## src/rtl/enc8b10b_pkg.sv

```systemverilog
// rtl/enc8b10b_pkg.sv - shared constants, state type and K-code legality for the 8b/10b transmit path
package enc8b10b_pkg;

   localparam logic [7:0] K28_5  = 8'hBC;
   localparam logic       RD_NEG = 1'b0;
   localparam logic       RD_POS = 1'b1;

   typedef enum logic [1:0] {
      OFF   = 2'd0,
      ALIGN = 2'd1,
      RUN   = 2'd2
   } state_e;

   // K28.0-K28.7 plus the four K.x.7 codes that have a defined encoding.
   function automatic logic is_legal_k(input logic [7:0] b);
      logic [4:0] x;
      logic [2:0] y;
      x = b[4:0];
      y = b[7:5];
      return (x == 5'd28) ||
             ((y == 3'd7) && ((x == 5'd23) || (x == 5'd27) || (x == 5'd29) || (x == 5'd30)));
   endfunction

endpackage

```

## src/rtl/rd_calc.sv

```systemverilog
// rtl/rd_calc.sv - running-disparity chain across the 6b and 4b sub-blocks, with LUT sanity checks
module rd_calc (
   input  logic       rd_i,
   input  logic [5:0] lut_6b_i,
   input  logic [3:0] lut_4b_i,
   input  logic       check_i,
   output logic       disp4_o,
   output logic       rd_next_o,
   output logic       err_o
);
   import enc8b10b_pkg::*;

   logic [2:0] ones6;
   logic [2:0] ones4;
   logic       bad6, bad4, sign6_err, sign4_err;

   always_comb begin
      ones6 = '0;
      ones4 = '0;
      for (int i = 0; i < 6; i++) ones6 = ones6 + {2'b00, lut_6b_i[i]};
      for (int i = 0; i < 4; i++) ones4 = ones4 + {2'b00, lut_4b_i[i]};
   end

   assign disp4_o   = (ones6 != 3'd3) ? ~rd_i : rd_i;
   assign rd_next_o = (ones4 != 3'd2) ? ~disp4_o : disp4_o;

   // A legal sub-block is balanced or off by exactly one bit, and only ever pulls RD toward zero.
   assign bad6      = (ones6 < 3'd2) || (ones6 > 3'd4);
   assign bad4      = (ones4 < 3'd1) || (ones4 > 3'd3);
   assign sign6_err = ((ones6 > 3'd3) && (rd_i != RD_NEG)) || ((ones6 < 3'd3) && (rd_i != RD_POS));
   assign sign4_err = ((ones4 > 3'd2) && (disp4_o != RD_NEG)) || ((ones4 < 3'd2) && (disp4_o != RD_POS));

   assign err_o = check_i & (bad6 | bad4 | sign6_err | sign4_err);

endmodule

```

## src/rtl/enc8b10b_tx_ctrl.sv

```systemverilog
// rtl/enc8b10b_tx_ctrl.sv - 8b/10b transmit sequencer: alignment, idle and resync commas, RD tracking
module enc8b10b_tx_ctrl #(
   parameter int ALIGN_LEN   = 16,
   parameter int SYNC_PERIOD = 1024
) (
   input  logic       clk,
   input  logic       rst_n,
   input  logic       enable,
   input  logic [7:0] in_data,
   input  logic       in_k,
   input  logic       in_valid,
   output logic       in_ready,
   output logic [4:0] enc_x,
   output logic [2:0] enc_y,
   output logic       enc_k,
   output logic       enc_disp6,
   output logic       enc_disp4,
   input  logic [5:0] lut_6b,
   input  logic [3:0] lut_4b,
   output logic [9:0] tx_sym,
   output logic       tx_valid,
   output logic       rd_out,
   output logic       err_k,
   output logic       err_disp,
   input  logic       clear_err
);
   import enc8b10b_pkg::*;

   localparam int AW = (ALIGN_LEN > 1) ? $clog2(ALIGN_LEN) : 1;
   localparam int SW = (SYNC_PERIOD > 1) ? $clog2(SYNC_PERIOD) : 1;
   localparam logic [AW-1:0] ALIGN_LAST = AW'(ALIGN_LEN - 1);
   localparam logic [SW-1:0] SYNC_LAST  = SW'((SYNC_PERIOD > 0) ? SYNC_PERIOD - 1 : 0);

   state_e        state_q, state_d;
   logic [AW-1:0] align_cnt_q, align_cnt_d;
   logic [SW-1:0] sym_cnt_q, sym_cnt_d;
   logic [9:0]    tx_sym_q, tx_sym_d;
   logic          tx_valid_q, tx_valid_d;
   logic          rd_q, rd_d;
   logic          err_k_q, err_k_d;
   logic          err_disp_q, err_disp_d;

   logic          force_comma, accept, emit, bad_k;
   logic [7:0]    src_byte;
   logic          src_k;
   logic          rd_next, sym_err;

   assign force_comma = (SYNC_PERIOD != 0) && (sym_cnt_q == SYNC_LAST);
   assign in_ready    = (state_q == RUN) && enable && !force_comma;
   assign accept      = in_ready && in_valid;

   always_comb begin
      src_byte = K28_5;
      src_k    = 1'b1;
      bad_k    = 1'b0;
      if (accept) begin
         if (in_k && !is_legal_k(in_data)) begin
            bad_k = 1'b1;
         end else begin
            src_byte = in_data;
            src_k    = in_k;
         end
      end
   end

   assign enc_x     = src_byte[4:0];
   assign enc_y     = src_byte[7:5];
   assign enc_k     = src_k;
   assign enc_disp6 = rd_q;

   rd_calc u_rd_calc (
      .rd_i      (rd_q),
      .lut_6b_i  (lut_6b),
      .lut_4b_i  (lut_4b),
      .check_i   (emit),
      .disp4_o   (enc_disp4),
      .rd_next_o (rd_next),
      .err_o     (sym_err)
   );

   always_comb begin
      state_d     = state_q;
      align_cnt_d = align_cnt_q;
      sym_cnt_d   = sym_cnt_q;
      emit        = 1'b0;
      if (!enable) begin
         state_d     = OFF;
         align_cnt_d = '0;
         sym_cnt_d   = '0;
      end else begin
         case (state_q)
            OFF: state_d = ALIGN;
            ALIGN: begin
               emit = 1'b1;
               if (align_cnt_q == ALIGN_LAST) begin
                  state_d     = RUN;
                  align_cnt_d = '0;
               end else begin
                  align_cnt_d = align_cnt_q + AW'(1);
               end
            end
            RUN: begin
               emit = 1'b1;
               if (force_comma) sym_cnt_d = '0;
               else if (SYNC_PERIOD != 0) sym_cnt_d = sym_cnt_q + SW'(1);
            end
            default: state_d = OFF;
         endcase
      end
   end

   // On a disparity error the symbol still goes out and RD still advances; only the flag records it.
   always_comb begin
      tx_valid_d = emit;
      tx_sym_d   = emit ? {lut_6b, lut_4b} : tx_sym_q;
      rd_d       = emit ? rd_next : rd_q;
      err_k_d    = bad_k;
      err_disp_d = sym_err | (err_disp_q & ~clear_err);
   end

   always_ff @(posedge clk or negedge rst_n) begin
      if (!rst_n) begin
         state_q     <= OFF;
         align_cnt_q <= '0;
         sym_cnt_q   <= '0;
         tx_sym_q    <= '0;
         tx_valid_q  <= 1'b0;
         rd_q        <= RD_NEG;
         err_k_q     <= 1'b0;
         err_disp_q  <= 1'b0;
      end else begin
         state_q     <= state_d;
         align_cnt_q <= align_cnt_d;
         sym_cnt_q   <= sym_cnt_d;
         tx_sym_q    <= tx_sym_d;
         tx_valid_q  <= tx_valid_d;
         rd_q        <= rd_d;
         err_k_q     <= err_k_d;
         err_disp_q  <= err_disp_d;
      end
   end

   assign tx_sym   = tx_sym_q;
   assign tx_valid = tx_valid_q;
   assign rd_out   = rd_q;
   assign err_k    = err_k_q;
   assign err_disp = err_disp_q;

endmodule

```

## config.mk

```make
export PLATFORM = asap7
export DESIGN_NAME = enc8b10b_tx_ctrl
export DESIGN_NICKNAME = d
export VERILOG_FILES = /design/src/rtl/enc8b10b_pkg.sv /design/src/rtl/rd_calc.sv /design/src/rtl/enc8b10b_tx_ctrl.sv
export SDC_FILE = /design/constraint.sdc
export NUM_CORES = 1
export LEC_CHECK = 0
export BUFFER_PORTS_ARGS = -buffer_cell BUFx2_ASAP7_75t_R
export CORE_MARGIN = 2.5
export CORE_UTILIZATION = 55
export CORNER = TC
export CTS_CLUSTER_SIZE = 8
export DETAILED_ROUTE_END_ITERATION = 16
export PLACE_DENSITY = 0.8
export SLEW_MARGIN = 20
export SYNTH_ARGS = -nofsm -noshare
export SYNTH_HDL_FRONTEND = slang
export SYNTH_SLANG_ARGS = --single-unit
```

## constraint.sdc

```tcl
# times in ps, capacitances in fF
create_clock -name clk -period 652 [get_ports clk]
set_clock_uncertainty 20 [all_clocks]
set_input_delay 32.6 -clock clk [delete_from_list [all_inputs] [get_ports clk]]
set_output_delay 32.6 -clock clk [all_outputs]
set_load 1 [all_outputs]
```

==> results of run 1 <==
-- sequential cells by signal (all words and copies together) (netlist names) --
register and count:
err_k 1, enc_disp6 1, align_cnt_q 4, tx_valid 1, state_q 2, tx_sym 10, err_disp 1, sym_cnt_q 10
-- kinds of logic after synthesis --
family                   synth area share
flip-flops                          0.422
adder cells (fa/ha/maj)            0.0227
buffers and inverters              0.0578
AO/OA/AOI/OAI                       0.136
XOR/XNOR                           0.0595
AND/OR/NAND/NOR                     0.301
other                             0.00162
-- per-stage QoR --
| stage | hold slack [ps] | power [mW] | setup slack [ps] |
|---|---|---|---|
| after CTS | 0.981 | 0.134 | 189 |
| after global routing | 0.575 | 0.138 | 173 |
| after floorplan | -8.56 | 0.0810 | 239 |
| final | 3.02 | 0.133 | 189 |
| after global placement | 39.1 | 0.0948 | 199 |
| after detailed placement | 38.8 | 0.0951 | 191 |
-- routing by layer --
metal / wire length [µm] / vias to the layer above / share of wire
M1: - / 796 / -
M2: 180 / 1072 / 0.32
M3: 261 / 113 / 0.47
M4: 74 / 34 / 0.13
M5: 39 / 0 / 0.070
M6: 0 / 0 / 0
M7: 0 / - / 0
-- worst max path at each step --
stage                      endpoint  cells after the start  startpoint  slack (ps)
after floorplan           enc_disp6                      9   lut_6b[1]         239
after global placement    enc_disp6                     10   lut_6b[1]         199
after detailed placement  enc_disp6                     10   lut_6b[1]         191
after CTS                 enc_disp4                     10   lut_6b[1]         189
after global routing      enc_disp4                     10   lut_6b[1]         173
final                     enc_disp4                     10   lut_6b[1]         189
-- where the power goes --
part | leakage (nW) | internal [mW] | total [mW] | switching, mW
logic | 19.2 | 0.0240 | 0.0487 | 0.0247
registers | 4.69 | 0.0422 | 0.0459 | 0.00371
clock network | 0.955 | 0.0206 | 0.0380 | 0.0174
-- critical path, delay by kind of cell --
kind | cells | cell delay (ps)
compound gates | 1 | 26
fa+ha+maj | 2 | 151
xor+xnor | 3 | 119
simple gates | 1 | 18
buf+inv | 3 | 62
-- cell usage after synthesis (all sizes together) --
library cell,number,area [µm²]
NOR2,2,0.175
OR4,4,0.408
OAI21,4,0.467
OA211,4,0.467
OR2,9,0.875
AND3,15,1.37
AO22,1,0.131
OR3,11,0.962
AOI21,1,0.117
AO21,14,1.22
AO221,1,0.146
XNOR2,5,0.802
AND2,18,1.63
OAI22,1,0.146
BUF,5,0.365
AO32,1,0.117
INV,27,1.20
FA,3,0.612
OA21,4,0.408
DFFASRHQN,30,11.4
AND4,5,0.525
NAND3,3,0.481
OR5,3,0.350
NAND2,14,1.34
AOI22,2,0.292
TIEHI,1,0.0437
OA22,1,0.146
XOR2,5,0.802
-- timing repair --
action / CTS / global route
endpoints found under the hold margin: 43 / 1
hold buffers: 10 / 1
setup endpoints to repair: 0 / 0
-- layout make-up --
cell class	instances	area, µm²
fillers	258	12.2
repair buffers	60	4.37
tie cells	30	1.31
flip-flops and latches	30	11.4
well taps	50	1.46
multi-input cells	131	14.0
inverters	27	1.20
clock buffers	7	0.773
==> flow_metrics.py, run 1 <==
metrics = {
    "worst_hold_path": {
        "hold_end": "err_disp",
        "hp-class": "input port to register",
        "min_from": "clear_err",
        "worstHoldPathCells": 4,
    },
    "placement": {
        "post-place-cells": 317,
        "portBuffers": 49,
        "postPlaceCellArea_um2": 32.9,
        "gp_congestion": 0.543,
        "hpwlAfterDp_um": 456,
    },
    "sta": {
        "finalSetupViolCount": 0,
        "min_period_over_period": 0.710,
        "max_freq_mhz": 2160,
        "min_period_ps": 463,
        "finalSetupTns_ps": 0,
        "slew_violations": 0,
        "worst_pin_slew_ps": 128,
        "max_slew_margin": 0.600,
        "hold_violations": 0,
        "grt_setup_unrepaired": "no",
    },
    "grt": {
        "grt_pass1_vias": 1967,
        "grt_pass1_wl_um": 900,
        "grt_util_m3": 0.0908,
        "grt_most_used_layer": "M3",
        "grt_max_degree": 31,
        "grt_use_total": 0.0473,
        "grt_overflow_total": 0,
        "m4_usage": 0.0327,
        "grt_use_m2": 0.0854,
    },
    "detailed_routing": {
        "vias_per_cell": 6.01,
        "wl_per_cell_um": 1.66,
        "drt_iter0_markers": 67,
        "final_antenna_net_count": 0,
        "dr.pass1.iters": 2,
        "wl_um": 555,
        "drc_errors": 0,
        "vias": 2015,
    },
    "synth": {
        "ys_seq_elements": 30,
        "synth.cell_area_um2": 27.0,
        "syn_avg_cell_area_um2": 0.139,
        "ys_warn_count": 1,
        "syn_inst": 194,
        "ys_seq_area_frac": 0.422,
        "ys_types": 34,
    },
    "power_and_ir_drop": {
        "powerDensity_nw_per_um2": 3840,
        "vdd_drop_max_mv": 1.06,
        "p_leak_nw": 24.8,
    },
    "setup_path": {
        "cp.arrival_ps": 410,
        "cpMostUsedCell": "BUFx2",
        "slowest_stage": "FAx1",
        "reg2reg_from": "sym_cnt_q[0]",
        "cp.required_ps": 599,
        "path_class": "input port to output port",
        "reg2reg_to": "err_k",
        "critPathMaxFanout": 7,
        "cpPeakStageDelay_ps": 80,
        "end_kind": "output port",
        "reg2reg_slack_ps": 337,
        "r2r_cells": 5,
        "cp_cell_sequence": "BUFx2 > BUFx2 > XOR2x2 > FAx1 > FAx1 > XNOR2x2 > XNOR2x2 > AO21x1 > NAND2x1 > BUFx2",
        "crit_path_start_kind": "input port",
    },
    "cts": {
        "ctsResizeCount": 0,
        "cts_max_path_buffers": 2,
        "postCtsSetupBuffers": 0,
        "cts_buffers": 5,
        "root_buffer": "BUFx2",
        "clk_latency_ps": 49,
        "htree_levels": 2,
        "cts_tree": "done",
        "clk_pin_slew_ps": 26,
        "clkSinkCount": 30,
    },
    "layout": {
        "num_antenna_cells": 0,
        "finalNonFillerCells": 335,
        "layout_common_cells": "65 x BUFx2, 30 x DFFASRHQNx1, 30 x TIEHIx1",
        "finish.utilization": 0.739,
        "layout_commonest_cell": "BUFx2",
        "num-nets-final": 312,
        "drive_gt1_frac": 0.425,
        "syn2layout_area_growth_pct": 27.8,
        "design_area_um2": 34.5,
    },
    "flow_run": {
        "drv_cap": 0,
    },
    "die": {
        "rows": 25,
        "core-area_um2": 46.7,
        "die_h_um": 12.0,
        "io-pin-count": 50,
        "initial_core_util": 0.578,
        "die_x_um": 12.0,
        "dieArea_um2": 144,
    },
    "status": {
        "outcome": "completed",
    },
}
No activity file was read; power rests on OpenSTA's default activity.
==> run 2: changes to the inputs <==
ABC_AREA = 1   (was unset)
CORE_UTILIZATION = 50   (was 55)
PLACE_DENSITY = 0.76   (was 0.8)
clock period = 372 ps   (was 652 ps; I/O delays follow)
==> run 2 against run 1 <==
Clock power is 58% higher. Final cell count is 25% higher. First-iteration DRC count rose by 10%. Register-to-register slack worse by 280 ps.
==> flow_metrics.py, run 2 <==
metrics = {
    "status": {
        "outcome": "completed",
    },
    "grt": {
        "grt_pass1_vias": 2298,
        "grt_use_total": 0.0488,
        "grt_max_degree": 31,
        "grt_pass1_wl_um": 1060,
        "grt_overflow_total": 0,
    },
    "sta": {
        "slew_violations": 0,
        "finalSetupViolCount": 0,
        "holdWs_ps": 2.27,
        "worst_pin_slew_ps": 133,
        "hold_violations": 0,
        "grt_setup_unrepaired": "yes",
        "max_freq_mhz": 2760,
        "min_period_ps": 363,
        "min_period_over_period": 0.976,
        "max_slew_margin": 0.584,
    },
    "power_and_ir_drop": {
        "p_leak_nw": 30.1,
        "vdd_drop_max_mv": 2.10,
        "powerDensity_nw_per_um2": 7170,
    },
    "detailed_routing": {
        "vias_per_cell": 5.65,
        "vias": 2360,
        "wl_per_cell_um": 1.53,
        "drt_iter0_markers": 74,
        "drc_errors": 0,
        "final_antenna_net_count": 0,
        "wl_um": 638,
        "dr.pass1.iters": 4,
    },
    "layout": {
        "syn2layout_area_growth_pct": 35.2,
        "seq_area_um2": 11.4,
        "multi_input_area_um2": 15.3,
        "drive_gt1_frac": 0.385,
        "layout_commonest_cell": "BUFx2",
        "layout_common_cells": "72 x BUFx2, 57 x INVx1, 30 x DFFASRHQNx1, 30 x TIEHIx1, 27 x BUFx3",
        "finish.utilization": 0.725,
        "num_antenna_cells": 0,
        "nFillCells": 314,
        "num-nets-final": 390,
        "finalNonFillerCells": 418,
    },
    "cts": {
        "clk_latency_ps": 52,
        "clk_pin_slew_ps": 32,
        "cts_max_path_buffers": 2,
        "htree_levels": 2,
        "cts_buffers": 5,
        "root_buffer": "BUFx2",
        "clkSinkCount": 30,
        "cts_tree": "done",
    },
    "synth": {
        "ys_warn_count": 1,
        "synth_top_area_frac": 0.379,
        "syn_avg_cell_area_um2": 0.126,
        "ys_top_cells_by_count": "57 x INVx1, 30 x DFFASRHQNx1, 22 x NOR2x1, 16 x AO21x1, 16 x NAND2x1",
        "ys_types": 33,
        "async_reset_ff_frac": 1.00,
        "yosysMostFrequentCell": "INVx1",
        "ys_seq_area_frac": 0.379,
        "ys_seq_elements": 30,
        "synth_flop_cell": "DFFASRHQNx1",
        "syn_inst": 237,
        "synth_top_area_cell": "DFFASRHQNx1",
        "synthTopCellsByArea": "DFFASRHQNx1 38%, INVx1 8.3%, NOR2x1 6.4%",
        "synth.cell_area_um2": 30.0,
    },
    "setup_path": {
        "cp.required_ps": 333,
        "crit_path_start_kind": "register",
        "critPathMaxFanout": 4,
        "cp.arrival_ps": 324,
        "end_kind": "output port",
        "path_class": "register to output port",
    },
    "die": {
        "initial_core_util": 0.536,
        "die_h_um": 12.7,
        "die_x_um": 12.7,
        "core-area_um2": 55.9,
        "rows": 27,
        "dieArea_um2": 162,
        "io-pin-count": 50,
    },
    "placement": {
        "hpwlAfterDp_um": 506,
        "gp_congestion": 0.519,
        "post-place-cells": 373,
        "portBuffers": 49,
    },
    "flow_run": {
        "drv_cap": 0,
    },
    "worst_hold_path": {
        "hp-class": "input port to register",
    },
}
[run 2: cell types whose count changed in the layout (fill, tap and decap cells not counted), moves of 6 or more]
cell,change
BUFx2,+7
INVx1,+31
OR3x1,-10
NOR2x1,+20
AO32x1,+6
AOI21x1,+7
OAI21x1,+7
BUFx3,+27
[run 2: logic make-up (layout without fill, tap and decap cells)]
logic type,count (synthesis),after routing,synth area share
flip-flops,30,30,0.379
buffers and inverters,66,164,0.110
AO/OA/AOI/OAI,51,51,0.187
XOR/XNOR,3,3,0.0161
adder cells (fa/ha/maj),3,3,0.0204
other,1,30,0.00146
AND/OR/NAND/NOR,83,83,0.286
[run 2: worst paths after layout]
kind	start	endpoint	slack (ps)	cells after the start
setup / recovery	sym_cnt_q[0]	enc_y[2]	9	11
hold / removal	lut_4b[2]	tx_sym[2]	2	4
setup reg to reg	state_q[1]	tx_sym[4]	61	6
hold reg to reg	align_cnt_q[3]	align_cnt_q[3]	37	1
max in group asynchronous	rst_n	tx_sym[0]	286	4
min in group asynchronous	rst_n	sym_cnt_q[6]	10	4
[run 2: power by group]
| group | switching (mW) | internal (mW) |
|---|---|---|
| Clock | 0.0353 | 0.0248 |
| Combinational | 0.0713 | 0.0654 |
| Sequential | 0.00789 | 0.0857 |
[run 2: area by class of cell]
| cell class | count | share of cell area |
|---|---|---|
| Tie cell | 30 | 0.0324 |
| Sequential cell | 30 | 0.281 |
| Timing Repair Buffer | 97 | 0.190 |
| Clock buffer | 6 | 0.0133 |
| Inverter | 59 | 0.0651 |
| Multi-Input combinational cell | 140 | 0.377 |
| Clock inverter | 2 | 0.00360 |
| Tap cell | 54 | 0.0388 |
[run 2: timing repair]
item | 4_1_cts | 5_1_grt
resized for setup | 2 | 5
hold buffers | 23 | 1
pin swaps | 6 | 8
hold endpoints to repair | 50 | 2
endpoints found under the setup margin | 9 | 8
setup buffers | 8 | 5
[run 2: metal layers]
metal  wire length (µm)  share of wire  GRT usage  up-vias
M1                    -              -          -      952
M2                  199           0.31     0.0863     1252
M3                  339           0.53      0.106      105
M4                   49          0.077     0.0194       51
M5                   50          0.078     0.0250        0
M6                    0              0          0        0
M7                    0              0          0        -
[run 2: through the flow]
step / power, mW / setup TNS [ps] / area (µm²) / setup WS [ps]
floorplan: 0.188 / -83.3 / 31.5 / -47.2
global placement: 0.227 / 0 / 36.8 / 12.5
detailed placement: 0.228 / 0 / 36.8 / 5.14
CTS: 0.292 / 0 / 39.9 / 0.488
global route: 0.304 / -31.2 / 40.5 / -7.73
finish: 0.290 / 0 / 40.5 / 9.04
[run 2: critical path, stage by stage, from the launching register on]
cell,delay (ps)
DFFASRHQNx1,75
NOR2x2,20
NAND2x2,14
NOR2x2,14
NAND2x2,14
NOR2x2,14
NAND2x2,12
OAI21x1,22
NOR2x2,25
BUFx6f,25
NAND3x1,11
BUFx3,24
==> run 3: changes to the inputs <==
MAX_ROUTING_LAYER = M5   (was unset)
==> run 3 against run 2 <==
Register-to-register slack worse by 15 ps. Final cell count up 1.2%. Core utilization up 0.78 points. Global-route usage up 1.5 points. First-iteration DRC count down 66%. Via count up 1.2%. Die area unchanged. Sequential cell count unchanged. Count of clock-buffer cells in the layout down 1. Setup slack worse by 1.5 ps. Combinational power up 6%. Highest routed layer unchanged.
==> flow_metrics.py, run 3 (synthesized netlist as in run 2, its figures left out) <==
metrics = {
    "status": {
        "outcome": "completed",
    },
    "sta": {
        "slew_violations": 0,
        "worst_pin_slew_ps": 131,
        "min_period_ps": 365,
        "finalSetupViolCount": 0,
        "holdWs_ps": 4.40,
        "min_period_over_period": 0.980,
        "hold_violations": 0,
        "grt_setup_unrepaired": "yes",
        "max_freq_mhz": 2740,
        "max_slew_margin": 0.591,
    },
    "cts": {
        "root_buffer": "BUFx2",
        "clk_latency_ps": 52,
        "clk_pin_slew_ps": 34,
        "cts_max_path_buffers": 2,
        "cts_buffers": 5,
        "cts_tree": "done",
        "htree_levels": 2,
        "clkSinkCount": 30,
    },
    "layout": {
        "finalNonFillerCells": 423,
        "finish.utilization": 0.733,
        "design_area_um2": 41.0,
        "num_antenna_cells": 0,
        "layout_commonest_cell": "BUFx2",
        "syn2layout_area_growth_pct": 36.7,
        "drive_gt1_frac": 0.393,
        "num-nets-final": 395,
        "layout_common_cells": "71 x BUFx2, 57 x INVx1, 32 x BUFx3",
    },
    "placement": {
        "postPlaceCellArea_um2": 36.8,
        "portBuffers": 49,
        "hpwlAfterDp_um": 503,
        "post-place-cells": 373,
        "gp_congestion": 0.553,
    },
    "setup_path": {
        "path_class": "register to output port",
        "critPathLaunch": "sym_cnt_q[0]",
        "critical_path.endpoint": "enc_y[0]",
        "critPathMaxFanout": 5,
        "end_kind": "output port",
        "r2r_cells": 7,
        "cp.arrival_ps": 326,
        "reg2reg_from": "state_q[1]",
        "reg2reg_to": "tx_sym[6]",
        "reg2reg_slack_ps": 46,
        "crit_path_start_kind": "register",
        "cp.required_ps": 333,
    },
    "die": {
        "core-area_um2": 55.9,
        "die_h_um": 12.7,
        "io-pin-count": 50,
        "dieArea_um2": 162,
        "initial_core_util": 0.536,
        "rows": 27,
        "die_x_um": 12.7,
    },
    "grt": {
        "grt_overflow_total": 0,
        "grt_pass1_vias": 2286,
        "grt_util_m3": 0.107,
        "grt_use_total": 0.0637,
        "grt_max_degree": 31,
        "m4_usage": 0.0199,
        "grt_most_used_layer": "M3",
        "grt_pass1_wl_um": 1040,
        "grt_use_m2": 0.0819,
    },
    "worst_hold_path": {
        "hp-class": "input port to register",
    },
    "detailed_routing": {
        "vias": 2388,
        "wl_um": 637,
        "drt_iter0_markers": 25,
        "final_antenna_net_count": 0,
        "wl_per_cell_um": 1.51,
        "drc_errors": 0,
        "dr.pass1.iters": 3,
        "vias_per_cell": 5.65,
    },
    "flow_run": {
        "drv_cap": 0,
    },
    "power_and_ir_drop": {
        "vdd_drop_max_mv": 2.01,
        "p_leak_nw": 30.9,
        "powerDensity_nw_per_um2": 7160,
    },
}
run 3: cell types whose count changed in the layout (fill, tap and decap cells not counted):
cell	change
BUFx2	-1
BUFx8	-1
BUFx3	+5
BUFx6f	+1
INVx4	+2
INVx3	-1
run 3: where the power goes:
group,switching [mW],internal [mW],total [mW]
clock network,0.0373,0.0174,0.0547
logic,0.0735,0.0718,0.145
registers,0.00787,0.0856,0.0935
run 3: area by class of cell:
| class | count | area (µm²) |
|---|---|---|
| Clock buffer | 5 | 0.365 |
| Inverter | 59 | 2.64 |
| Fill cell | 301 | 14.9 |
| Tie cell | 30 | 1.31 |
| Tap cell | 54 | 1.57 |
| Clock inverter | 3 | 0.248 |
| Multi-Input combinational cell | 140 | 15.3 |
| Timing Repair Buffer | 102 | 8.19 |
| Sequential cell | 30 | 11.4 |
run 3: repair_timing:
| item | in CTS | in global routing |
|---|---|---|
| cloned | 0 | 0 |
| resized for setup | 4 | 7 |
| pin swaps | 6 | 10 |
| hold buffers | 26 | 1 |
| hold endpoints to repair | 50 | 1 |
| endpoints found under the setup margin | 9 | 11 |
| setup buffers | 11 | 4 |
run 3: worst min path at each step:
stage                     cells past startpoint             end       from
after floorplan                               0  align_cnt_q[0]      rst_n
after detailed placement                      1    sym_cnt_q[6]      rst_n
after CTS                                     4       tx_sym[8]  lut_6b[4]
final                                         5       tx_sym[7]  lut_6b[3]
after global routing                          5       tx_sym[3]  lut_4b[3]
after global placement                        1  align_cnt_q[0]      rst_n
run 3: routing by layer:
metal | share of wire | wire [µm] | up-vias
M1 | - | - | 962
M2 | 0.30 | 188 | 1242
M3 | 0.52 | 332 | 131
M4 | 0.094 | 60 | 53
M5 | 0.089 | 57 | 0
M6 | 0 | 0 | 0
M7 | 0 | 0 | -
run 3: metrics by stage:
step                setup TNS, ps  setup WS, ps  power (mW)
floorplan                   -83.3         -47.2       0.188
global placement                0          11.2       0.227
detailed placement              0          5.92       0.229
CTS                        -0.747        -0.576       0.290
global route                -42.7         -8.34       0.308
finish                          0          7.50       0.293
run 3: critical path: stages, from the launching register on:
cell	delay [ps]
DFFASRHQNx1	75
NOR2x2	20
NAND2x2	14
NOR2x2	14
NAND2x2	13
NOR2x2	15
NAND2x2	11
OAI21x1	21
NOR2x2	27
BUFx3	26
NAND3x1	11
BUFx3	23
